[config.mk]
export PLATFORM = asap7
export DESIGN_NAME = dmem_arbiter
export DESIGN_NICKNAME = d
export VERILOG_FILES = /design/src/rtl/dmem_arbiter_pkg.sv /design/src/rtl/dmem_arbiter_rr_pick.sv /design/src/rtl/dmem_arbiter.sv
export SDC_FILE = /design/constraint.sdc
export NUM_CORES = 1
export LEC_CHECK = 0
export CELL_PAD_IN_SITES_DETAIL_PLACEMENT = 1
export CELL_PAD_IN_SITES_GLOBAL_PLACEMENT = 2
export CORE_ASPECT_RATIO = 1.2
export CORE_MARGIN = 1.2
export CORE_UTILIZATION = 36
export CORNER = BC
export DETAILED_ROUTE_END_ITERATION = 12
export DONT_BUFFER_PORTS = 1
export PLACE_DENSITY = 0.77
export SYNTH_ARGS = -nofsm -noshare
export SYNTH_HDL_FRONTEND = slang
export SYNTH_SLANG_ARGS = --single-unit
[constraint.sdc]
# times in ps, capacitances in fF
create_clock -name CLK -period 270 [get_ports CLK]
set_clock_uncertainty 15 [all_clocks]
set_input_delay 27 -clock CLK [delete_from_list [all_inputs] [get_ports CLK]]
set_output_delay 27 -clock CLK [all_outputs]
set_load 2 [all_outputs]
[src/rtl/dmem_arbiter_pkg.sv]
// dmem_arbiter_pkg: memory request codes and arbiter FSM encoding shared by the core array and the data-memory arbiter.
package dmem_arbiter_pkg;
    localparam logic [3:0] MC_IDLE  = 4'b0000;
    localparam logic [3:0] MC_READ  = 4'b0001;
    localparam logic [3:0] MC_WRITE = 4'b0010;
    typedef enum logic [1:0] {IDLE, ACCESS, CAPTURE, ACK} state_t;
    function automatic logic is_req(input logic [3:0] code);
        return code == MC_READ || code == MC_WRITE;
    endfunction
endpackage

[src/rtl/dmem_arbiter_rr_pick.sv]
// rr_pick: combinational round-robin winner search starting at ptr and wrapping.
module rr_pick #(
    parameter int N  = 4,
    parameter int PW = 2
) (
    input  logic [N-1:0]  req,
    input  logic [PW-1:0] ptr,
    output logic          valid,
    output logic [PW-1:0] idx
);
    logic [PW-1:0] j;
    // Scan offsets from farthest to nearest so the nearest requester overwrites idx last.
    always_comb begin
        valid = |req;
        idx = '0;
        j = '0;
        for (int i = N - 1; i >= 0; i--) begin
            j = PW'((int'(ptr) + i) % N);
            idx = req[j] ? j : idx;
        end
    end
endmodule

[src/rtl/dmem_arbiter.sv]
// dmem_arbiter: round-robin sharing of one single-port synchronous data RAM between NCORES cores.
module dmem_arbiter
    import dmem_arbiter_pkg::*;
#(
    parameter int NCORES = 4,
    parameter int AW = 8,
    parameter int DW = 8,
    localparam int GW = $clog2(NCORES)
) (
    input  logic                 CLK,
    input  logic                 RST_N,
    input  logic [4*NCORES-1:0]  core_ctrl,
    input  logic [AW*NCORES-1:0] core_addr,
    input  logic [DW*NCORES-1:0] core_wdata,
    output logic [DW-1:0]        core_rdata,
    output logic [NCORES-1:0]    core_acq,
    output logic [AW-1:0]        mem_addr,
    output logic [DW-1:0]        mem_wdata,
    output logic                 mem_we,
    output logic                 mem_re,
    input  logic [DW-1:0]        mem_rdata,
    output logic [GW-1:0]        gnt_id
);
    state_t state_q, state_d;
    logic [3:0] ctrl [NCORES];
    logic [AW-1:0] addr [NCORES];
    logic [DW-1:0] wdata [NCORES];
    logic [NCORES-1:0] req;
    logic pick_valid, grant;
    logic [GW-1:0] pick_idx, ptr_q, ptr_d, gnt_q, gnt_d;
    logic [AW-1:0] addr_q, addr_d;
    logic [DW-1:0] wdata_q, wdata_d, rdata_q, rdata_d;
    logic wr_q, wr_d, re_q, re_d, we_q, we_d;
    logic [NCORES-1:0] acq_q, acq_d;

    always_comb begin
        for (int i = 0; i < NCORES; i++) begin
            ctrl[i] = core_ctrl[4*i +: 4];
            addr[i] = core_addr[AW*i +: AW];
            wdata[i] = core_wdata[DW*i +: DW];
            req[i] = is_req(ctrl[i]);
        end
    end

    rr_pick #(.N(NCORES), .PW(GW)) u_pick (
        .req(req),
        .ptr(ptr_q),
        .valid(pick_valid),
        .idx(pick_idx)
    );

    always_ff @(posedge CLK) begin
        if (!RST_N) state_q <= IDLE;
        else state_q <= state_d;
    end

    always_comb begin
        state_d = state_q;
        case (state_q)
            IDLE:    state_d = pick_valid ? ACCESS : IDLE;
            ACCESS:  state_d = wr_q ? ACK : CAPTURE;
            CAPTURE: state_d = ACK;
            default: state_d = IDLE;
        endcase
    end

    // Strobes and acq are computed one state early so they leave the block registered.
    always_comb begin
        grant = state_q == IDLE && pick_valid;
        ptr_d = grant ? GW'((int'(pick_idx) + 1) % NCORES) : ptr_q;
        gnt_d = grant ? pick_idx : gnt_q;
        addr_d = grant ? addr[pick_idx] : addr_q;
        wdata_d = grant ? wdata[pick_idx] : wdata_q;
        wr_d = grant ? ctrl[pick_idx] == MC_WRITE : wr_q;
        re_d = grant && ctrl[pick_idx] == MC_READ;
        we_d = grant && ctrl[pick_idx] == MC_WRITE;
        rdata_d = state_q == CAPTURE ? mem_rdata : rdata_q;
        acq_d = state_d == ACK ? NCORES'(1) << gnt_q : '0;
    end

    always_ff @(posedge CLK) begin
        if (!RST_N) begin
            ptr_q <= '0;
            gnt_q <= '0;
            addr_q <= '0;
            wdata_q <= '0;
            wr_q <= 1'b0;
            re_q <= 1'b0;
            we_q <= 1'b0;
            rdata_q <= '0;
            acq_q <= '0;
        end else begin
            ptr_q <= ptr_d;
            gnt_q <= gnt_d;
            addr_q <= addr_d;
            wdata_q <= wdata_d;
            wr_q <= wr_d;
            re_q <= re_d;
            we_q <= we_d;
            rdata_q <= rdata_d;
            acq_q <= acq_d;
        end
    end

    assign core_rdata = rdata_q;
    assign core_acq = acq_q;
    assign mem_addr = addr_q;
    assign mem_wdata = wdata_q;
    assign mem_re = re_q;
    assign mem_we = we_q;
    assign gnt_id = gnt_q;
endmodule

### Word level (Yosys, flattened, before mapping)

Cells that the tools add are included.

* output and inout port bits: 32
* logic and storage cells: 68
* register bits: 37

* order comparisons: 5
* equal/unequal tests: 13
* shift operators: 1
* bitwise gates (word level): 1
* mux-type cells: 24
* reductions and logical operators: 10
* add/sub/neg operators: 4

Operator list (number)
* $bmux W8 S2: 2
* $mux W8: 4
* $eq A4 B1 Y1 const B: 5
* $eq A4 B2 Y1 const B: 5
* $lt A2 B3 Y1 const B: 4
* $bmux W1 S2: 4
* $bmux W4 S2: 1
* $mux W2: 4
* $mux W4: 2
* $mux W1: 6
* $pmux W2 S3: 1
* $add A2 B1 Y2 const B: 2
* $add A2 B2 Y2 const B: 2
* $eq A2 B2 Y1 const B: 2
* $logic_or A1 B1 Y1: 4
* $reduce_or A4 Y1: 1
* $shl A1 B2 Y4 const A: 1
* $ge A3 B3 Y1 const B: 1
* $logic_and A1 B1 Y1: 3
* $not A2 Y3: 1
* $eq A2 B1 Y1 const B: 1
* $logic_not A2 Y1: 1
* $reduce_and A2 Y1: 1

### Logic depth before layout (Yosys ltp)

Gate-level depths: netlist of the first run.

* depth in word-level cells: 14
* depth in mapped cells: 7

### Modules after synthesis

From an unflattened synthesis of the first run, not the netlist that was laid out.

* cells, all modules: 313
* area, all modules: 35.211 um2

Modules (own cells, without submodules)
* dmem_arbiter: area an instance 33.942 um2, cells each 299, seq. area each 10.789 um2, instances 1
* rr_pick: area an instance 1.268 um2, cells each 14, seq. area each 0.000 um2, instances 1

### Least setup slack after synthesis of the first run

OpenSTA, ideal clock, no wires.

* kind: reg2reg
* from: reg ptr_q[1]
* to: reg addr_q[4] (netlist: mem_addr[4])
* cell stages (with the launch flop): 8
* buffers on the path: 1
* data arrival time: 200.5 ps
* library setup time: 15.4 ps
* clock period less this slack: 230.9 ps
* data required time: 239.6 ps
* setup slack: 39.1 ps
* cell sequence: DFFHQNx1 > INVx1 > AND4x1 > AOI211x1 > NAND2x2 > BUFx3 > AO21x1 > AO221x1

* word-level cells in the longest chain between the ends: 11
* elaborated cells between the ends (all ways): 19

Ends and longest elaborated chain
* start: declaration: RTL line dmem_arbiter.sv:30 `logic [GW-1:0] pick_idx, ptr_q, ptr_d, gnt_q, gnt_d;`
* start signal: assignment: RTL line dmem_arbiter.sv:93 `ptr_q <= ptr_d;`
* $add A2 B2 Y2: RTL line dmem_arbiter_rr_pick.sv:18 `j = PW'((int'(ptr) + i) % N);`
* $bmux W1 S2: RTL line dmem_arbiter_rr_pick.sv:19 `idx = req[j] ? j : idx;`
* $mux W1 (implied by the code): RTL line dmem_arbiter_rr_pick.sv:19
* $mux W2 (3 in a row): RTL line dmem_arbiter_rr_pick.sv:19
* $mux W2 *: RTL line dmem_arbiter_rr_pick.sv:19
* $not A2 Y3 (implied by the code) *: RTL line dmem_arbiter.sv:72 `addr_d = grant ? addr[pick_idx] : addr_q;`
* $bmux W8 S2 *: RTL line dmem_arbiter.sv:72
* $mux W8 (implied by the code) * (2 in a row): RTL line dmem_arbiter.sv:72
* end signal: assignment: RTL line dmem_arbiter.sv:95 `addr_q <= addr_d;`
* end: declaration: RTL line dmem_arbiter.sv:31 `logic [AW-1:0] addr_q, addr_d;`

Mark *: on every way between the ends. The rest lies on a longest branch, timed or not. The select of a mux whose other input is x is not followed.
A chain may end at the register's enable or synchronous reset.

### Worst setup path after layout of the first run

Ends and elaborated chain as after synthesis.

==> results.ini, run 1 <==
[status]
run_status=complete, no violations

[global_routing]
grt_remaining_overflow=0
grt_pass1_vias=2932
m3_usage_pct=15.9
busiest_layer=M3
grt_pass1_wl_um=1430
grt_use_m4_pct=3.93
grt_max_degree=34
grt_util_all_layers_pct=7.90
grt_util_m2_pct=15.0

[placed_design]
io_buffers=0
post-dp-hpwl_um=695
gp_congestion=0.540

[routing]
first_pass_iters=4
drc=0
wl_um=950
routed_via_density=6.83
drtAntennaViolNets=0
detail_route.wl_per_cell_um=2.26
drt_iter0_markers=89
vias=2867

[min_path]
hold_class=primary input to flop
worstHoldStart=core_ctrl[13]
holdPathStages=3
holdPathEnd=mem_we$_SDFF_PN0_

[die]
io_pins=122
fp.dieH_um=12.8
die_area_um2=142
coreArea_um2=85.8
die_w_um=11.1
start_util_pct=37.8
rows=37

[sta]
fmax_ghz=3.78
finalMaxSlewViolations=0
hold_viol=0
setup-violations-final=0
slew_headroom_pct=72.2
fin_crit_ps=265
tightestPinTransition_ps=88.9
finalCritPeriodShare_pct=98.0
setup_tns_ps=0
grt_setup_unrepaired=no

[worst_setup_path]
worst-r2r-setup-slack_ps=5
required_ps=296
crit_type=flop to flop
timing.rr.start=ptr_q[1]$_SDFFE_PN0P_
r2r_cells=9
worstSetupStartpointType=flop
timing.rr.end=mem_addr[4]$_SDFFE_PN0P_
end_kind=flop
critPathArrivalTime_ps=291
worstPathMaxFanout=33

[run]
cap_viol_max_count=0

[finish]
drive_gt1_share_pct=46.0
post-route-util_pct=47.4
synthToLayoutAreaGrowth_pct=25.3
fill_cells=609
final_common_cell=BUFx2
area.sequential_um2=10.8
multi_input_area_um2=18.9
nets=435
antenna_cells=0
final_cell_mix=85 x BUFx2, 41 x AND3x1, 39 x INVx1

[power]
power_density_nw_per_um2=16000
p_clk_share_pct=24.9
internal-power_uw=450
combPwrFrac_pct=35.5
p_leak_nw=25.1
swShare_pct=31.0
ir_drop_v=0.00367
p_seq_share_pct=39.6
p_switching_uw=202

[clock_tree]
clk_pin_slew_ps=27
cts_made_buffers=5
h-tree-depth=2
root_buffer=BUFx2
cts_tree=done
cts_sinks=37
clock_latency_ps=39
clock_path_buffers=2
cts_post_setup_buffers_inserted=0

[synthesis]
ys_seq_elements=37
yosys.area.top_type=DFFHQNx1
yosys-top-cells-area=DFFHQNx1 33%, AND3x1 11%, OA21x2 11%
syn_avg_cell_area_um2=0.121
netlist-cell-type-count=28
ys_seq_area_share_pct=33.3
yosysWarnings=1
synth_fp_nets=359
synthCells=269
netlist_area_um2=32.4
synth_top_area_share_pct=33.3

-- critical path, stage by stage (launching register included) --
cell	delay, ps
DFFHQNx1	54
INVx1	21
AND4x1	29
AOI211x1	18
BUFx4f	33
AND3x1	22
AO21x1	16
BUFx2	13
AO221x1	19
BUFx2	14
-- flip-flops by register name (all words and copies together) (netlist names) --
signal,flops
gnt_id,2
mem_wdata,8
wr_q,1
core_acq,4
mem_re,1
core_rdata,8
ptr_q,2
state_q,2
mem_addr,8
mem_we,1
-- through the flow --
step	hold WS (ps)	instances	worst slack, ps	total power, mW	area (µm²)
CTS	0.682	412	8.15	0.651	40.0
finish	4.86	420	5.34	0.652	40.6
global placement	13.6	332	29.5	0.452	33.8
floorplan	13.7	269	39.1	0.438	32.4
detailed placement	13.6	332	26.1	0.453	33.8
global route	4.44	420	0.0261	0.674	40.6
-- synth_stat cells, drive strengths merged --
cell type	instances
OA211	13
AOI211	1
OA21	35
AO211	1
AO21	28
DFFHQN	37
BUF	14
OAI21	1
NAND2	6
INV	39
NOR2	4
NAND3	1
AO221	18
AND4	2
AO22	2
XNOR2	2
AND2	8
AOI221	1
AOI21	4
AO32	2
AND3	41
XOR2	4
OR3	1
OR2	4
-- cell families (layout without fill, tap and decap cells) --
| group | Yosys count | in the layout | synth area share (%) |
|---|---|---|---|
| AO/OA/AOI/OAI | 106 | 106 | 36.5 |
| AND/OR/NAND/NOR | 67 | 67 | 18.6 |
| buffers and inverters | 53 | 130 | 8.58 |
| flip-flops | 37 | 37 | 33.3 |
| XOR/XNOR | 6 | 6 | 3.01 |
-- power by group through the flow --
| stage | combinational (mW) | sequential [mW] | clock [mW] |
|---|---|---|---|
| 6_report | 0.231 | 0.259 | 0.162 |
| 4_1_cts | 0.229 | 0.258 | 0.163 |
| 5_1_grt | 0.243 | 0.260 | 0.172 |
| 3_3_place_gp | 0.185 | 0.267 | 0 |
| 3_5_place_dp | 0.186 | 0.267 | 0 |
| 2_1_floorplan | 0.172 | 0.266 | 0 |
-- layer usage --
metal	part of all wire, %	wire [µm]
M7	0	0
M4	12	115
M3	47	443
M6	0	0
M5	7.8	74
M2	33	316
-- how the worst max path moves through the flow --
| stage | endpoint | slack [ps] | from | cells after the start |
|---|---|---|---|---|
| final | mem_addr[4]$_SDFFE_PN0P_ | 5 | ptr_q[1]$_SDFFE_PN0P_ | 9 |
| after global routing | mem_addr[4]$_SDFFE_PN0P_ | 0.03 | ptr_q[1]$_SDFFE_PN0P_ | 9 |
| after CTS | mem_wdata[1]$_SDFFE_PN0P_ | 8 | ptr_q[1]$_SDFFE_PN0P_ | 9 |
| after detailed placement | mem_wdata[3]$_SDFFE_PN0P_ | 26 | ptr_q[1]$_SDFFE_PN0P_ | 7 |
| after global placement | mem_wdata[7]$_SDFFE_PN0P_ | 29 | ptr_q[1]$_SDFFE_PN0P_ | 6 |
| after floorplan | mem_addr[4]$_SDFFE_PN0P_ | 39 | ptr_q[1]$_SDFFE_PN0P_ | 7 |
-- layout make-up --
type	instances	area share [%]
multi-input cells	179	46.4
repair buffers	83	15.1
clock inverters	1	0.179
flip-flops and latches	37	26.6
clock buffers	7	2.26
well taps	74	5.31
inverters	39	4.20
-- what timing repair did --
action	4_1_cts	5_1_grt
resized for setup	0	2
hold buffers	72	8
setup endpoints to repair	0	10
endpoints found under the hold margin	32	8
No activity file was read; power rests on OpenSTA's default activity.
==> inputs of run 2 (changes only) <==
Settings changed: HOLD_SLACK_MARGIN set to 6.0, SKIP_CTS_REPAIR_TIMING set to 1.
==> results.ini, run 2 (same netlist as run 1, synthesis figures left out) <==
[status]
run_status=complete, no violations

[finish]
final_common_cell=BUFx2
drive_gt1_share_pct=49.0
post-route-util_pct=49.1
fill_cells=625
final_cells=441
synthToLayoutAreaGrowth_pct=29.9
final_cell_mix=106 x BUFx2, 41 x AND3x1, 39 x INVx1
antenna_cells=0
nets=456

[routing]
wl_m2_um=315
wl_m3_um=458
routed-wl-m4_um=125
detail_route.wl_per_cell_um=2.21
wl_um=973
routed_via_density=6.80
first_pass_iters=4
vias=2997
drtAntennaViolNets=0
drt_iter0_markers=106
drc=0

[global_routing]
grt_pass1_vias=2532
grt_max_degree=34
grt_util_all_layers_pct=7.43
grt_remaining_overflow=0
grt_pass1_wl_um=1330

[die]
rows=37
die_w_um=11.1
coreArea_um2=85.8
io_pins=122
start_util_pct=37.8
fp.dieH_um=12.8
die_area_um2=142

[clock_tree]
clock_path_buffers=2
h-tree-depth=2
cts_sinks=37
clk_pin_slew_ps=28
cts_made_buffers=5
cts_tree=done
clock_latency_ps=39
root_buffer=BUFx2

[min_path]
hold_class=primary input to flop
holdPathStages=4

[sta]
grt_setup_unrepaired=no
setup_tns_ps=0
fmax_ghz=3.87
slew_headroom_pct=71.5
setup-violations-final=0
finalMaxSlewViolations=0
finalCritPeriodShare_pct=95.8
tightestPinTransition_ps=91.1
setup_ws_ps=11.3
fin_crit_ps=259
hold_viol=0

[worst_setup_path]
r2r_cells=8
worst-r2r-setup-slack_ps=11
required_ps=294
crit_type=flop to flop
worstPathMaxFanout=33
critPathArrivalTime_ps=283
worstSetupStartpointType=flop
end_kind=flop

[placed_design]
post-dp-hpwl_um=695
io_buffers=0
dp_cells=332
gp_congestion=0.540
dp_slack_ps=26.1

[power]
totalPowerFinal_uw=653
power_density_nw_per_um2=15500
ir_drop_v=0.00367
p_leak_nw=26.1

[run]
cap_viol_max_count=0

==> run 2: stage by stage <==
step,instance area (µm²),hold slack [ps]
finish,42.1,6.18
detailed placement,33.8,13.6
floorplan,32.4,13.7
CTS,34.8,-31.6
global placement,33.8,13.6
global route,42.1,5.33
==> run 2: path summary, 6_finish.rpt <==
path / startpoint / end
setup / recovery: ptr_q[1]$_SDFFE_PN0P_ / mem_wdata[0]$_SDFFE_PN0P_
hold / removal: core_wdata[13] / mem_wdata[5]$_SDFFE_PN0P_
setup reg to reg: ptr_q[1]$_SDFFE_PN0P_ / mem_wdata[0]$_SDFFE_PN0P_
hold reg to reg: gnt_id[1]$_SDFFE_PN0P_ / core_acq[1]$_SDFF_PP0_
==> run 2: cell type report <==
class                           count  area, µm²  share of cell area, %
Tap cell                           74       2.16                   5.12
Clock buffer                        7      0.919                   2.18
Sequential cell                    37       10.8                   25.6
Clock inverter                      1     0.0729                  0.173
Inverter                           39       1.71                   4.05
Multi-Input combinational cell    179       18.9                   44.8
Timing Repair Buffer              104       7.63                   18.1
==> run 2: critical path, stage by stage (launching register included) <==
cell and delay (ps):
DFFHQNx1 54, INVx1 20, AND4x1 29, AOI211x1 17, BUFx3 38, AND3x1 23, OA21x2 16, BUFx2 13
AO221x1 22
==> run 2: metal layers <==
layer	GRT usage (%)	part of all wire, %
M3	14.3	47
M2	13.9	32
M7	0	0
M6	0	0
M4	4.83	13
M5	3.62	7.6
==> run 2: where the power goes <==
| part | switching (mW) | internal [mW] | leakage [nW] |
|---|---|---|---|
| Clock | 0.0770 | 0.0853 | 0.810 |
| Combinational | 0.116 | 0.116 | 19.3 |
| Sequential | 0.0106 | 0.248 | 6.05 |
==> inputs of run 3 (changes only) <==
Settings changed: PLACE_DENSITY 0.77 to 0.78, SYNTH_HIERARCHICAL set to 1, SYNTH_MINIMUM_KEEP_SIZE set to 0.
==> results.ini, run 3 <==
[worst_setup_path]
worst-r2r-setup-slack_ps=16
r2r_cells=11
critPathArrivalTime_ps=273
timing.rr.end=mem_we$_SDFF_PN0_
crit_buf_inv=4
required_ps=289
crit_chain=INVx1 > NAND2x1 > OA21x2 > OA211x2 > BUFx3 > NAND2x1 > OA211x2 > BUFx2 > NOR2x1 > BUFx2 > AND3x2
crit_type=flop to flop
end_kind=flop
worstSetupStartpointType=flop
slowest_stage=DFFHQNx1
worstPathMaxFanout=7
crit_family=buffers and inverters
timing.rr.start=ptr_q[1]$_SDFFE_PN0P_
cpPeakStageDelay_ps=40

[synthesis]
synthArstFlopShare_pct=0
yosysMostFrequentCell=INVx1
synth_commonest_cells=78 x INVx1, 65 x OA211x2, 43 x NAND2x1
yosys-top-cells-area=DFFHQNx1 31%, OA211x2 22%, NAND2x1 11%
netlist-cell-type-count=29
synth_top_area_share_pct=30.6
yosysWarnings=33
synth_fp_nets=403
yosys.area.top_type=DFFHQNx1
synthCells=313
ys_seq_elements=37
ys.flop_type=DFFHQNx1
ys_seq_area_share_pct=30.6
netlist_area_um2=35.2
syn_avg_cell_area_um2=0.112

[routing]
wl_um=881
drtAntennaViolNets=0
routed_via_density=6.17
vias=2648
drt_iter0_markers=67
first_pass_iters=3
detail_route.wl_per_cell_um=2.05
drc=0

[finish]
post-route-util_pct=42.6
final_cell_mix=78 x INVx1, 65 x OA211x2, 44 x BUFx2
drive_gt1_share_pct=41.3
fill_cells=675
final_area_um2=40.2
final_common_cell=INVx1
synthToLayoutAreaGrowth_pct=14.1
nets=440
antenna_cells=0

[sta]
fmax_ghz=3.94
setup-violations-final=0
tightestPinTransition_ps=74.5
fin_crit_ps=254
finalCritPeriodShare_pct=94.0
finalMaxSlewViolations=0
slew_headroom_pct=76.7
setup_ws_ps=16.2
grt_setup_unrepaired=no
hold_viol=0

[power]
ir_drop_v=0.00516
totalPowerFinal_uw=788
p_leak_nw=25.1
power_density_nw_per_um2=19600

[clock_tree]
clock_path_buffers=2
clock_latency_ps=39
cts_tree=done
clk_pin_slew_ps=26
h-tree-depth=2
root_buffer=BUFx2
cts_made_buffers=5
cts_sinks=37

[die]
die_w_um=11.4
start_util_pct=37.3
die_area_um2=151
fp.dieH_um=13.2
coreArea_um2=94.4
io_pins=122
rows=39

[global_routing]
grt_util_all_layers_pct=6.61
grt_pass1_vias=2515
grt_pass1_wl_um=1290
grt_remaining_overflow=0
grt_max_degree=40

[min_path]
holdPathStages=4
worstHoldStart=core_wdata[11]
holdPathEnd=mem_wdata[3]$_SDFFE_PN0P_
hold_class=primary input to flop

[placed_design]
gp_congestion=0.551
dp_slack_ps=-3.62
placed_cell_area_um2=36.5
io_buffers=0
post-dp-hpwl_um=679

[run]
cap_viol_max_count=0

[status]
run_status=complete, no violations

run 3: worst register-to-register path: cells and delay by family (launching register included):
kind	cells	stage delay [ps]
AOI/OAI and AO/OA	3	70
buffers and inverters	4	71
DFF	1	40
and+or+nand+nor	4	54
run 3: layout make-up:
type                    count  area [µm²]  area share [%]
flip-flops and latches     37        10.8            26.9
repair buffers             51        4.08            10.2
inverters                  81        3.59            8.93
multi-input cells         174        18.5            46.2
well taps                  78        2.27            5.66
clock buffers               8       0.904            2.25
run 3: worst max path at each step:
stage / startpoint / end / slack (ps) / cells after the start
detailed placement: core_ctrl[9] / mem_addr[5]$_SDFFE_PN0P_ / -4 / 11
global route: ptr_q[1]$_SDFFE_PN0P_ / mem_we$_SDFF_PN0_ / 8 / 11
CTS: ptr_q[1]$_SDFFE_PN0P_ / mem_addr[1]$_SDFFE_PN0P_ / 31 / 9
global placement: core_ctrl[1] / mem_wdata[0]$_SDFFE_PN0P_ / -0.7 / 11
floorplan: core_ctrl[9] / wr_q$_SDFFE_PN0P_ / 3 / 11
finish: ptr_q[1]$_SDFFE_PN0P_ / mem_we$_SDFF_PN0_ / 16 / 11
run 3: cell families (layout without fill, tap and decap cells):
group	Yosys count	in the layout	synth area share, %
compound gates	101	101	32.6
xor+xnor	6	6	2.73
flops	37	37	30.6
simple gates	67	67	17.3
buf+inv	102	140	16.7
run 3: power by group:
part           internal [mW]  switching, mW
Combinational          0.158          0.179
Sequential             0.284         0.0163
Clock                 0.0797         0.0713
run 3: metrics by stage:
stage,setup TNS (ps),std cells,hold slack (ps)
floorplan,0,313,14.6
finish,0,429,8.08
detailed placement,-26.0,383,19.3
CTS,0,391,-26.8
global placement,-1.91,383,19.2
global route,0,429,6.01
run 3: metal layers:
metal / wire length, µm / vias up / part of all wire, % / global-route usage, %
M1: - / 1098 / - / -
M2: 290 / 1319 / 33 / 11.6
M3: 409 / 164 / 46 / 12.5
M4: 103 / 67 / 12 / 4.76
M5: 77 / 0 / 8.7 / 4.03
M6: 0 / 0 / 0 / 0
M7: 0 / - / 0 / 0
